File: src/rtl/commit_sequencer.sv
// rtl/commit_sequencer.sv - GL head retirement sequencer: store/CSR serialisation, traps, instret
module commit_sequencer #(
   parameter int GL_IDX_W = 5,
   parameter int CNT_W    = 64
) (
   input  logic                clk_i,
   input  logic                rstn_i,
   input  logic [1:0]          head_valid_i,
   input  logic [1:0]          head_is_store_i,
   input  logic [1:0]          head_is_csr_i,
   input  logic [1:0]          head_ex_valid_i,
   input  logic [GL_IDX_W-1:0] head_gl_index_i,
   input  logic                halt_i,
   output logic                store_commit_valid_o,
   input  logic                store_commit_ready_i,
   output logic                csr_req_o,
   input  logic                csr_done_i,
   input  logic                csr_ex_i,
   output logic [1:0]          read_head_o,
   output logic                flush_commit_o,
   output logic                trap_valid_o,
   output logic [GL_IDX_W-1:0] trap_gl_index_o,
   output logic [CNT_W-1:0]    instret_o
);

   typedef enum logic [2:0] {
      S_IDLE     = 3'd0,
      S_ST_WAIT  = 3'd1,
      S_CSR_REQ  = 3'd2,
      S_CSR_WAIT = 3'd3,
      S_TRAP     = 3'd4
   } state_t;

   state_t              r_state;
   state_t              w_state_nxt;
   logic [GL_IDX_W-1:0] r_trap_idx;
   logic [CNT_W-1:0]    r_instret;

   logic [1:0]          w_read_head;
   logic [1:0]          w_pop_cnt;
   logic                w_latch_trap;
   logic                w_store_valid;
   logic                w_csr_req;
   logic                w_trap;
   logic                w_slot1_plain;

   // Slot 1 may only ride along with a plain slot 0 when it is itself plain and finished.
   assign w_slot1_plain = head_valid_i[1] & ~(head_is_store_i[1] | head_is_csr_i[1] | head_ex_valid_i[1]);

   // Commit decision: next state, pops and handshake strobes; the head is frozen while waiting.
   always_comb begin
      w_state_nxt   = r_state;
      w_read_head   = 2'b00;
      w_latch_trap  = 1'b0;
      w_store_valid = 1'b0;
      w_csr_req     = 1'b0;
      w_trap        = 1'b0;
      case (r_state)
         S_IDLE: begin
            if (!halt_i && head_valid_i[0]) begin
               if (head_ex_valid_i[0]) begin
                  w_latch_trap = 1'b1;
                  w_state_nxt  = S_TRAP;
               end else if (head_is_store_i[0]) begin
                  w_state_nxt = S_ST_WAIT;
               end else if (head_is_csr_i[0]) begin
                  w_state_nxt = S_CSR_REQ;
               end else begin
                  w_read_head = {w_slot1_plain, 1'b1};
               end
            end
         end
         S_ST_WAIT: begin
            w_store_valid = 1'b1;
            if (store_commit_ready_i) begin
               w_read_head = 2'b01;
               w_state_nxt = S_IDLE;
            end
         end
         S_CSR_REQ: begin
            w_csr_req   = 1'b1;
            w_state_nxt = S_CSR_WAIT;
         end
         S_CSR_WAIT: begin
            if (csr_done_i) begin
               if (csr_ex_i) begin
                  w_latch_trap = 1'b1;
                  w_state_nxt  = S_TRAP;
               end else begin
                  w_read_head = 2'b01;
                  w_state_nxt = S_IDLE;
               end
            end
         end
         S_TRAP: begin
            w_trap      = 1'b1;
            w_state_nxt = S_IDLE;
         end
         default: begin
            w_state_nxt = S_IDLE;
         end
      endcase
   end

   assign w_pop_cnt = {1'b0, w_read_head[0]} + {1'b0, w_read_head[1]};

   // State register; async reset drops any in-flight store or CSR wait.
   always_ff @(posedge clk_i or negedge rstn_i) begin
      if (!rstn_i) begin
         r_state <= S_IDLE;
      end else begin
         r_state <= w_state_nxt;
      end
   end

   // Capture the GL index of the faulting head for the trap cycle.
   always_ff @(posedge clk_i or negedge rstn_i) begin
      if (!rstn_i) begin
         r_trap_idx <= '0;
      end else if (w_latch_trap) begin
         r_trap_idx <= head_gl_index_i;
      end
   end

   // Retired-instruction counter: counts pops only, so trapping instructions never count.
   always_ff @(posedge clk_i or negedge rstn_i) begin
      if (!rstn_i) begin
         r_instret <= '0;
      end else begin
         r_instret <= r_instret + CNT_W'(w_pop_cnt);
      end
   end

   // Pops are combinational from the head, so mask them while reset is held.
   assign read_head_o          = rstn_i ? w_read_head : 2'b00;
   assign store_commit_valid_o = w_store_valid;
   assign csr_req_o            = w_csr_req;
   assign flush_commit_o       = w_trap;
   assign trap_valid_o         = w_trap;
   assign trap_gl_index_o      = r_trap_idx;
   assign instret_o            = r_instret;

endmodule

File: config.mk
export PLATFORM = ihp-sg13g2
export DESIGN_NAME = commit_sequencer
export DESIGN_NICKNAME = d
export VERILOG_FILES = /design/src/rtl/commit_sequencer.sv
export SDC_FILE = /design/constraint.sdc
export NUM_CORES = 1
export LEC_CHECK = 0
export BUFFER_PORTS_ARGS = -buffer_cell sg13g2_buf_4
export CORE_MARGIN = 18
export CORE_UTILIZATION = 35
export DETAILED_ROUTE_END_ITERATION = 6
export MAX_ROUTING_LAYER = Metal4
export PLACE_DENSITY = 0.68
export SKIP_LAST_GASP = 1
export SYNTH_ARGS = -nofsm -noshare
export SYNTH_HDL_FRONTEND = slang
export SYNTH_SLANG_ARGS = --single-unit
File: constraint.sdc
create_clock -name clk_i -period 1.4 [get_ports clk_i]
set_input_delay 0.35 -clock clk_i [delete_from_list [all_inputs] [get_ports clk_i]]
set_output_delay 0.35 -clock clk_i [all_outputs]
set_load 0.05 [all_outputs]
# Word level (Yosys, flattened, before mapping)
# Cells that the tools add are included.
# W data, S select, Z words.
[word_totals] reg_bits=72 output_inout_bits=75 word_cells=46
[op_classes] n_addsub=2 eq_ne=8 mux=25 bitwise=4 n_reduce_logical=4
[op_table] op="$add A64 B2 Y64" count=1
[op_table] op="$mux W3" count=7
[op_table] op="$pmux W3 S4" count=1
[op_table] op="$mux W1" count=10
[op_table] op="$mux W2" count=5
[op_table] op="$eq A3 B2 Y1 const B" count=2
[op_table] op="$ne A2 B2 Y1 const B" count=3
[op_table] op="$pmux W2 S3" count=1
[op_table] op="$ne A4 B4 Y1 const B" count=1
[op_table] op="$reduce_and A4 Y1" count=1
[op_table] op="$eq A3 B1 Y1 const B" count=1
[op_table] op="$eq A3 B3 Y1 const B" count=1
[op_table] op="$logic_not A3 Y1" count=1
[op_table] op="$add A1 B1 Y2" count=1
[op_table] op="$or A1 B1 Y1" count=2
[op_table] op="$pmux W1 S2" count=1
[op_table] op="$and A1 B1 Y1" count=1
[op_table] op="$logic_and A1 B1 Y1" count=1
[op_table] op="$logic_not A1 Y1" count=1
[op_table] op="$not A1 Y1" count=1

# Longest topological paths before layout
# Gate-level depths: netlist of the first run.
[depth] ltp_word=11 mapped_depth=7 ltp_nobuf=5

# Worst setup path before layout of the first run
# Ideal clock, no wire load.
[synth_path] path_type="input to output" start="input port head_is_csr_i[0]" end="output port read_head_o[0]" arrival_ns=1.404 t_required_ns=1.050 path_slack_ns=-0.354 cell_stages=6 n_path_buf=2 path_cell_list="or4_1 -> nor4_1 -> nor2b_1 -> buf_1 -> buf_1 -> nor2b_1"
[synth_via] elab_chain_len=6
[synth_rtl] element="start: declaration" line_no="10" rtl="input logic [1:0] head_is_csr_i,"
[synth_rtl] element="$mux W2" line_no="66" rtl="end else if (head_is_csr_i[0]) begin"
[synth_rtl] element="$mux W2" line_no="64" rtl="end else if (head_is_store_i[0]) begin"
[synth_rtl] element="$mux W2" line_no="61" rtl="if (head_ex_valid_i[0]) begin"
[synth_rtl] element="$mux W2" line_no="60" rtl="if (!halt_i && head_valid_i[0]) begin"
[synth_rtl] element="$pmux W2 S3" line_no="58" rtl="case (r_state)"
[synth_rtl] element="$mux W2" line_no="135" rtl="assign read_head_o = rstn_i ? w_read_head : 2'b00;"
[synth_rtl] element="end: declaration" line_no="19" rtl="output logic [1:0] read_head_o,"
# Every way passes these cells.

# Worst setup path in the final report of the first run
[layout_path] start="register r_state[0]" end="output port read_head_o[0]"
[layout_via] elab_chain_len=3 word_cells_on_any_way=5 classes_between="2 x eq/ne; 2 x mux; 1 x reduce/logical"
[layout_rtl] element="start: declaration" line_no="34" rtl="state_t r_state;"
[layout_rtl] element="start signal: assignment" line_no="112" rtl="r_state <= w_state_nxt;"
[layout_rtl] element="$eq A3 B2 Y1, or another cell as far along" line_no="58"
[layout_rtl] element="$pmux W2 S3 *" line_no="58"
[layout_rtl] element="$mux W2 *" line_no="135"
# Mark *: on every way between the ends. The rest lies on a longest branch, timed or not.

==> results.sh, run 1 <==
export IMPL_status="finished, violations left"
export IMPL_violations="fanout limit, setup timing"
export IMPL_wl_metal3_um=6770
export IMPL_r2r_cells=10
export IMPL_crit_chain="or4_1 > nor4_2 > nor2b_2 > buf_8 > nor2b_2 > buf_8"
export IMPL_n_antenna_cell=0
export IMPL_final_cell_area_um2=10400
export IMPL_peakVddDrop_v=0.00685
export IMPL_synth_cells=367
export IMPL_arrival_ps=1230
export IMPL_post_drt_wl_per_cell_um=26.1
export IMPL_numCtsBuffers=17
export IMPL_ys_seq_elements=72
export IMPL_num_io_pins=94
export IMPL_fin_skew_ps=7.16
export IMPL_coreArea_um2=18700
export IMPL_grt_pass1_vias=3699
export IMPL_worstHoldPathCells=2
export IMPL_cp_slowest_stage_delay_ps=200
export IMPL_rows=36
export IMPL_synthesis_nets=386
export IMPL_finalWorstSetupSlack_ps=-177
export IMPL_synth_most_common_cell="dfrbpq_1"
export IMPL_r2r_end="instret_o[1]"
export IMPL_cts_tree="done"
export IMPL_maxCapViolCount=0
export IMPL_post_route_util_pct=55.7
export IMPL_drtIter0Drc=145
export IMPL_nNetsFinal=613
export IMPL_post_route_cells_drive_above_1_share_pct=40.1
export IMPL_track_usage_pct=9.64
export IMPL_yosysSeqAreaShare_pct=53.1
export IMPL_wl_metal4_um=275
export IMPL_antenna_found_initial=0
export IMPL_synth_top_area_cell="dfrbpq_1"
export IMPL_die_area_um2=30200
export IMPL_cp_max_fo=3
export IMPL_drt_metal2_wl_um=8780
export IMPL_drt_pass1_iter_count=4
export IMPL_synthFlopType="dfrbpq_1"
export IMPL_period_minus_slack_ps=1580
export IMPL_cp_end_kind="primary output"
export IMPL_taps=0
export IMPL_dpl_hpwl_um=12000
export IMPL_final_hold_viol_count=0
export IMPL_drt_wl_total_um=15800
export IMPL_grt_pass1_wl_um=24200
export IMPL_drc=0
export IMPL_die_w_um=174
export IMPL_max_freq_mhz=634
export IMPL_portBuffers=93
export IMPL_critical_path_slowest_cell="or4_1"
export IMPL_post_route_period_util_pct=113
export IMPL_htreeDepth=4
export IMPL_via_count=3455
export IMPL_hold_slack_ps=207
export IMPL_finalSetupViolCount=31
export IMPL_cp_required_ps=1050
export IMPL_hold_start="head_gl_index_i[1]"
export IMPL_grt_ovfl_total=0
export IMPL_ys_top_cells_by_area="dfrbpq_1, xor2_1, nor4_1"
export IMPL_cp_start_kind="flop"
export IMPL_place_gp_congestion=0.695
export IMPL_slew_viol_final=0
export IMPL_cp_num_buf_inv=2
export IMPL_yosysWarnings=1
export IMPL_clk_latency_ps=340
export IMPL_cts_root_buf="buf_4"
export IMPL_r2r_start="r_state[0]"
export IMPL_synth_top_area_share_pct=53.1
export IMPL_syn_to_final_growth_pct=56.7
export IMPL_synth_cell_types=27
export IMPL_top_layer="Metal4"
export IMPL_grt_max_degree=17
export IMPL_vias_per_cell=5.70
export IMPL_p_per_area_nw_per_um2=654
export IMPL_rrSetupSlack_ps=-60
export IMPL_cts_sinks=72
export IMPL_path_clk_slew_ps=30
export IMPL_path_class="flop to primary output"
export IMPL_placed_area_um2=9110
export IMPL_cts_path_max_buffers=2
export IMPL_drv_fanout=1
export IMPL_hold_end="trap_gl_index_o[1]"
export IMPL_worst_slew_pin_slew_ps=287
export IMPL_syn_cell_area_um2=6640
export IMPL_die_y_um=174
export IMPL_crit_family="simple AND/OR/NAND/NOR gates"
export IMPL_power_leakage_uw=0.599
export IMPL_synth_common_cells="dfrbpq_1, nor4_1, xor2_1"
export IMPL_initial_core_util_pct=35.6
export IMPL_synth_area_per_cell_um2=18.1
export IMPL_fin_tns_setup_ps=-1010
export IMPL_ant_nets=0
export IMPL_maxSlewHeadroom_pct=88.6
export IMPL_rsz0062_at_grt="yes"
export IMPL_hold_path_class="input pin to flop"
==> through the flow <==
step / std cells / power, uW / worst slack, ps
4_1_cts: 592 / 6640 / -253
5_1_grt: 606 / 7080 / -268
2_1_floorplan: 367 / 4080 / -135
3_3_place_gp: 553 / 4820 / -145
6_report: 606 / 6810 / -177
3_5_place_dp: 553 / 4860 / -227
==> state kept, by name, summed over array words and instances (netlist names) <==
register / cells
instret_o: 64
trap_gl_index_o: 5
r_state: 3
==> area by class of cell <==
class	count	area [um2]
multi-input cells	253	3440
inverters	22	120
fillers	990	8270
clock inverters	8	43.5
repair buffers	228	2810
flip-flops and latches	72	3560
clock buffers	23	435
==> layout by cell type, fill, tap and decap left out <==
master    instances
buf_8            31
and4_1            2
and2_2            1
mux2_1            5
and3_1            4
nor2b_1           3
nand2_1          22
a221oi_1          1
nand4_1          23
nor4_2           49
o21ai_1           4
or3_2             1
inv_1            30
nand3b_1          2
buf_4           105
xor2_1           52
nor3_2            8
nor2_1            7
or4_1             1
nor2_2            1
nor3_1            9
a21oi_1           2
dfrbpq_1         53
nor4_1           11
or2_1             3
xnor2_1          11
dfrbpq_2         19
a21o_1            1
buf_16            3
a21oi_2           1
nand3_1          22
nand2b_1          3
buf_1            90
and2_1            2
buf_2            22
nor2b_2           2
==> power breakdown <==
| group | internal [uW] | switching [uW] |
|---|---|---|
| registers | 3040 | 86.0 |
| logic | 985 | 1180 |
| clock network | 926 | 590 |
| total | 4950 | 1860 |
==> worst max path at each step <==
| stage | end | startpoint | depth (start not counted) |
|---|---|---|---|
| after floorplan | instret_o[47] | instret_o[10] | 5 |
| final | read_head_o[0] | r_state[0] | 6 |
| after detailed placement | instret_o[12] | head_valid_i[1] | 10 |
| after global routing | read_head_o[1] | r_state[0] | 5 |
| after CTS | read_head_o[1] | r_state[0] | 5 |
| after global placement | instret_o[50] | head_is_csr_i[0] | 8 |
==> routing by layer <==
layer	vias up	track usage [%]
Metal1	1846	-
Metal5	-	-
Metal4	0	0
Metal3	48	10.9
Metal2	1561	17.5
==> what timing repair did <==
item / 4_1_cts / 5_1_grt
endpoints found under the setup margin: 13 / 68
hold buffers: 0 / 0
setup buffers: 15 / 18
resized for setup: 28 / 52
pin swaps: 16 / 21
cloned: 0 / 0
==> logic make-up (layout without fill, tap and decap cells) <==
kind of cell	after synthesis	count (layout)	share of synthesized area, %
multiplexers	5	5	1.37
XOR/XNOR	63	63	13.8
flip-flops	72	72	53.1
AND/OR/NAND/NOR	176	176	26.3
AO/OA/AOI/OAI	9	9	1.37
buffers and inverters	42	281	4.10
Power figures use the tool's default switching activity.
==> run 2, diff against run 1 <==
--- a/config.mk
+++ b/config.mk
@@ -6,6 +6,7 @@
 export NUM_CORES = 1
 export LEC_CHECK = 0
 export BUFFER_PORTS_ARGS = -buffer_cell sg13g2_buf_4
+export CORE_ASPECT_RATIO = 0.9
 export CORE_MARGIN = 18
 export CORE_UTILIZATION = 35
 export DETAILED_ROUTE_END_ITERATION = 6
==> run 2 against run 1 <==
The flow still finishes with violations (fanout limit, setup timing). Non-clock buffer count up 17. Critical endpoint is now read_head_o[1]. Critical path depth down 1. Count of clock-buffer cells in the layout up 1. Largest cell class unchanged. Register-to-register slack about the same. Sequential share of layout area down 2.1 points. Final cell count up 3.0%. Utilization up 3.8 points. Sequential cell count unchanged. Sequential power about the same. Clock skew up 12 ps.
==> results.sh, run 2 (synthesis results as in run 1) <==
export IMPL_cp_num_buf_inv=2
export IMPL_peakVddDrop_v=0.00718
export IMPL_portBuffers=93
export IMPL_r2r_cells=10
export IMPL_grt_pass1_wl_um=25200
export IMPL_finalWorstSetupSlack_ps=-146
export IMPL_dp_cells=554
export IMPL_hold_path_class="input pin to flop"
export IMPL_cts_path_max_buffers=2
export IMPL_initial_core_util_pct=35.7
export IMPL_fin_skew_ps=19.1
export IMPL_numCtsBuffers=17
export IMPL_cts_sinks=72
export IMPL_cts_tree="done"
export IMPL_p_per_area_nw_per_um2=731
export IMPL_violations="fanout limit, setup timing"
export IMPL_die_w_um=181
export IMPL_ff_latch_area_um2=3560
export IMPL_cts_root_buf="buf_8"
export IMPL_rrSetupSlack_ps=-70
export IMPL_period_minus_slack_ps=1550
export IMPL_rsz0062_at_grt="yes"
export IMPL_die_y_um=167
export IMPL_layout_common_cells="buf_1, buf_4, nor4_2"
export IMPL_cp_start_kind="flop"
export IMPL_max_freq_mhz=647
export IMPL_post_route_cells_drive_above_1_share_pct=39.7
export IMPL_grt_ovfl_total=0
export IMPL_track_usage_pct=9.96
export IMPL_maxCapViolCount=0
export IMPL_num_io_pins=94
export IMPL_n_antenna_cell=0
export IMPL_multiInputGateArea_um2=3540
export IMPL_syn_to_final_growth_pct=66.8
export IMPL_final_common_cell="buf_1"
export IMPL_via_count=3615
export IMPL_taps=0
export IMPL_power_leakage_uw=0.576
export IMPL_place_gp_congestion=0.641
export IMPL_worst_slew_pin_slew_ps=285
export IMPL_status="finished, violations left"
export IMPL_crit_family="simple AND/OR/NAND/NOR gates"
export IMPL_path_clk_slew_ps=30
export IMPL_worstHoldPathCells=2
export IMPL_nNetsFinal=630
export IMPL_drc=0
export IMPL_hold_end="trap_gl_index_o[0]"
export IMPL_r2r_end="instret_o[53]"
export IMPL_clk_latency_ps=300
export IMPL_crit_chain="or4_1 > nor4_2 > buf_1 > and3_1 > buf_8"
export IMPL_dpl_hpwl_um=12100
export IMPL_cp_required_ps=1050
export IMPL_fillCellCount=904
export IMPL_cp_max_fo=3
export IMPL_cp_slowest_stage_delay_ps=210
export IMPL_drtIter0Drc=169
export IMPL_post_layout_nonfiller_instances=624
export IMPL_htreeDepth=4
export IMPL_die_area_um2=30200
export IMPL_vias_per_cell=5.79
export IMPL_grt_max_degree=17
export IMPL_post_route_period_util_pct=110
export IMPL_drv_fanout=1
export IMPL_drt_wl_total_um=16900
export IMPL_path_class="flop to primary output"
export IMPL_hold_start="head_gl_index_i[0]"
export IMPL_rows=34
export IMPL_fin_tns_setup_ps=-866
export IMPL_post_drt_wl_per_cell_um=27.1
export IMPL_r2r_start="instret_o[10]"
export IMPL_drt_pass1_iter_count=4
export IMPL_slew_viol_final=0
export IMPL_antenna_found_initial=0
export IMPL_largest_register_ffs=64
export IMPL_arrival_ps=1200
export IMPL_cp_end_kind="primary output"
export IMPL_final_hold_viol_count=0
export IMPL_finalSetupViolCount=22
export IMPL_coreArea_um2=18600
export IMPL_maxSlewHeadroom_pct=88.6
export IMPL_hold_slack_ps=250
export IMPL_ant_nets=0
export IMPL_grt_pass1_vias=3745
export IMPL_critical_path_slowest_cell="or4_1"
export IMPL_postCtsHoldBufs=0
## run 2: cell types whose count changed in the layout (fill, tap and decap cells not counted), sizes merged
cell	previous run	this run
buf	251	269
## run 2: stage by stage
step	util, %	setup WS, ps	instance area (um2)	power, uW
after floorplan	-	-135	6940	4080
after global placement	49.1	-124	9140	4820
after detailed placement	49.1	-169	9140	4850
after CTS	54.5	-179	10200	7470
after global routing	59.5	-242	11100	8390
final	59.5	-146	11100	8100
## run 2: layer usage
| metal | wire, um | vias up | GRT usage [%] |
|---|---|---|---|
| Metal1 | - | 1886 | - |
| Metal2 | 9620 | 1650 | 19.1 |
| Metal3 | 6920 | 79 | 10.5 |
| Metal4 | 393 | 0 | 0.104 |
| Metal5 | 0 | - | - |
## run 2: where the power goes
part / internal, uW / switching (uW)
logic: 1160 / 1290
registers: 3040 / 79.3
clock network: 1780 / 744
total: 5980 / 2110
## run 2: repair_timing
item                                    in CTS  in global routing
gates resized for setup                     15                 78
endpoints found under the setup margin      14                 68
pin swaps                                    3                 43
setup buffers                                9                 31
## run 2: worst reg2reg max path: cells and delay by family, from the launching register on
family,cells,stage delay [ps]
DFF,1,180
buffers and inverters,5,600
and+or+nand+nor,4,450
xor gates and xnor gates,1,120
## run 2: worst max path at each step
stage	start	to	slack, ps	cells after the start
2_1_floorplan	instret_o[10]	instret_o[47]	-140	5
6_report	r_state[0]	read_head_o[1]	-150	5
4_1_cts	r_state[0]	read_head_o[1]	-180	5
3_3_place_gp	head_is_csr_i[0]	instret_o[9]	-120	8
5_1_grt	r_state[0]	read_head_o[1]	-240	5
3_5_place_dp	head_is_csr_i[0]	instret_o[18]	-170	8
## run 2: cell type report
type / instances / share of cell area (%)
inverters: 22 / 1.08
clock inverters: 8 / 0.393
flip-flops and latches: 72 / 32.1
repair buffers: 245 / 27.3
clock buffers: 24 / 7.22
multi-input cells: 253 / 31.9
==> run 3, diff against run 2 <==
--- a/config.mk
+++ b/config.mk
@@ -5,13 +5,14 @@
 export SDC_FILE = /design/constraint.sdc
 export NUM_CORES = 1
 export LEC_CHECK = 0
+export ABC_AREA = 1
 export BUFFER_PORTS_ARGS = -buffer_cell sg13g2_buf_4
 export CORE_ASPECT_RATIO = 0.9
 export CORE_MARGIN = 18
 export CORE_UTILIZATION = 35
 export DETAILED_ROUTE_END_ITERATION = 6
 export MAX_ROUTING_LAYER = Metal4
-export PLACE_DENSITY = 0.68
+export PLACE_DENSITY = 0.69
 export SKIP_LAST_GASP = 1
 export SYNTH_ARGS = -nofsm -noshare
 export SYNTH_HDL_FRONTEND = slang
==> run 3 against run 2 <==
The flow still finishes with violations (fanout limit, setup timing). Register-to-register slack got worse by 750 ps. Routed wire length fell by 6.0%. Global-route usage is 0.48 points higher. Synthesized cell count increased by 2.2%. Critical path depth up 22. Sequential cell count did not move. Sequential power fell by 1%. Sequential share of layout area up 2.2 points. Fmax decreased by 30%. Count of clock-buffer cells in the layout stayed put. Highest routed layer unchanged.
==> results.sh, run 3 <==
export IMPL_status="finished, violations left"
export IMPL_violations="fanout limit, setup timing"
export IMPL_synth_common_cells="dfrbpq_1, inv_1, nand2_1"
export IMPL_drt_pass1_iter_count=4
export IMPL_use_metal2_pct=19.4
export IMPL_synth_area_per_cell_um2=17.1
export IMPL_vias_per_cell=5.19
export IMPL_yosysWarnings=1
export IMPL_power_leakage_uw=0.541
export IMPL_hold_slack_ps=250
export IMPL_place_gp_congestion=0.614
export IMPL_final_hold_viol_count=0
export IMPL_final_common_cell="buf_1"
export IMPL_period_minus_slack_ps=2220
export IMPL_use_metal3_pct=11.4
export IMPL_arrival_ps=2390
export IMPL_nNetsFinal=690
export IMPL_postCtsHoldBufs=0
export IMPL_yosysSeqAreaShare_pct=54.9
export IMPL_drtIter0Drc=245
export IMPL_dpl_hpwl_um=11800
export IMPL_n_antenna_cell=0
export IMPL_die_area_um2=29400
export IMPL_synth_xor_area_share_pct=12.2
export IMPL_power_internal_uw=5450
export IMPL_post_route_period_util_pct=158
export IMPL_p_sw_share_pct=23.1
export IMPL_synthesis_nets=394
export IMPL_largest_register_ffs=64
export IMPL_p_clk_share_pct=35.5
export IMPL_syn_cell_area_um2=6420
export IMPL_taps=0
export IMPL_initial_core_util_pct=36.2
export IMPL_worst_slew_pin_slew_ps=250
export IMPL_path_class="flop to flop"
export IMPL_grt_ovfl_total=0
export IMPL_ys_seq_elements=72
export IMPL_cts_root_buf="buf_8"
export IMPL_syn_to_final_growth_pct=60.1
export IMPL_cp_max_fo=2
export IMPL_rows=33
export IMPL_antenna_found_initial=0
export IMPL_num_io_pins=94
export IMPL_synth_cell_types=26
export IMPL_clk_latency_ps=300
export IMPL_fin_skew_ps=11.5
export IMPL_cp_start_kind="flop"
export IMPL_cp_required_ps=1570
export IMPL_post_layout_nonfiller_instances=684
export IMPL_cts_path_max_buffers=2
export IMPL_die_w_um=179
export IMPL_synthMuxAreaShare_pct=1.41
export IMPL_synthFlopType="dfrbpq_1"
export IMPL_combPwrFrac_pct=21.2
export IMPL_post_route_cells_drive_above_1_share_pct=30.4
export IMPL_max_freq_mhz=451
export IMPL_hold_path_class="input pin to flop"
export IMPL_cts_tree="done"
export IMPL_synth_most_common_cell="dfrbpq_1"
export IMPL_p_sw_uw=1640
export IMPL_drt_wl_total_um=15900
export IMPL_grt_pass1_wl_um=25000
export IMPL_synth_top_area_share_pct=54.9
export IMPL_drc=0
export IMPL_htreeDepth=4
export IMPL_path_clk_slew_ps=30
export IMPL_die_y_um=164
export IMPL_rsz0062_at_grt="yes"
export IMPL_synth_comb_area_leader="simple AND/OR/NAND/NOR gates"
export IMPL_synth_cells=375
export IMPL_ant_nets=0
export IMPL_finalSetupViolCount=62
export IMPL_numCtsBuffers=17
export IMPL_cts_sinks=72
export IMPL_dp_cells=607
export IMPL_cp_end_kind="flop"
export IMPL_via_count=3553
export IMPL_ys_top_cells_by_area="dfrbpq_1, xnor2_1, nand2_1"
export IMPL_layout_common_cells="buf_1, buf_4, dfrbpq_1"
export IMPL_slew_viol_final=0
export IMPL_post_drt_wl_per_cell_um=23.3
export IMPL_coreArea_um2=17700
export IMPL_fillCellCount=970
export IMPL_maxCapViolCount=0
export IMPL_grt_use_metal4_pct=0.248
export IMPL_p_per_area_nw_per_um2=690
export IMPL_track_usage_pct=10.4
export IMPL_finalWorstSetupSlack_ps=-819
export IMPL_synth_compound_gate_area_share_pct=2.20
export IMPL_maxSlewHeadroom_pct=90.0
export IMPL_synthSimpleGateAreaFrac_pct=24.0
export IMPL_seqPwrFrac_pct=43.4
export IMPL_grt_pass1_vias=3908
export IMPL_peakVddDrop_v=0.0143
export IMPL_grt_max_degree=17
export IMPL_synth_top_area_cell="dfrbpq_1"
export IMPL_portBuffers=93
export IMPL_drv_fanout=1
export IMPL_top_usage_layer="Metal2"
## run 3: metal layers
layer   routed length [um]  vias to the layer above
Metal1                   -                     1884
Metal2                8750                     1584
Metal3                6730                       85
Metal4                 421                        0
Metal5                   0                        -
## run 3: critical path, cell delays in order, from the launching register on
cell,delay [ps]
dfrbpq_2,190
nor2_2,70
nand3_1,110
buf_2,110
buf_1,70
buf_1,60
buf_1,70
buf_1,70
buf_1,70
buf_1,70
buf_1,70
buf_1,70
buf_1,70
buf_1,70
buf_1,60
buf_1,60
buf_1,60
buf_1,70
buf_1,60
buf_1,60
buf_1,60
buf_1,70
buf_1,70
buf_1,70
buf_1,70
o21ai_1,100
nor2_1,50
a21oi_1,70
## run 3: metrics by stage
step | TNS, ps | util, % | total power, uW | instance area, um2 | worst slack [ps]
floorplan | -30810 | - | 3830 | 6500 | -890
global placement | -32770 | 50.2 | 4370 | 8900 | -890
finish | -31100 | 58.0 | 7100 | 10300 | -819
global route | -43460 | 58.0 | 7350 | 10300 | -994
detailed placement | -36210 | 50.2 | 4400 | 8900 | -955
CTS | -29940 | 57.4 | 7080 | 10200 | -755
## run 3: cell families after synthesis
kind of cell           count (synthesis)
AND/OR/NAND/NOR                      169
flip-flops                            72
buffers and inverters                 61
XOR/XNOR                              54
AO/OA/AOI/OAI                         14
multiplexers                           5
## run 3: power groups by stage
stage	registers, uW	clock network [uW]	logic, uW
4_1_cts	3080	2550	1450
6_report	3080	2520	1500
3_5_place_dp	3100	0	1290
3_3_place_gp	3100	0	1270
2_1_floorplan	3380	0	446
5_1_grt	3090	2640	1610
## run 3: path summary, 6_finish.rpt
check,start,endpoint,slack (ps),depth (start not counted)
setup reg to reg,r_state[0],r_state[0],-820,27
min in group asynchronous,rstn_i,instret_o[21],290,1
setup / recovery,r_state[0],r_state[0],-820,27
max in group asynchronous,rstn_i,instret_o[6],580,3
hold reg to reg,instret_o[48],instret_o[48],300,1
hold / removal,head_gl_index_i[3],trap_gl_index_o[3],250,2
## run 3: cell type report
class                      instances  area, um2  area share, %
sequential                        72       3530           34.3
timing repair buffer             278       2850           27.7
multi-input combinational        242       2710           26.4
clock buffer                      24        800           7.78
inverter                          60        343           3.34
clock inverter                     8       43.5          0.424
## run 3: repair_timing
item	in CTS	in global routing
setup buffers	60	25
pin swaps	18	28
gates resized for setup	36	28
setup endpoints to repair	60	63
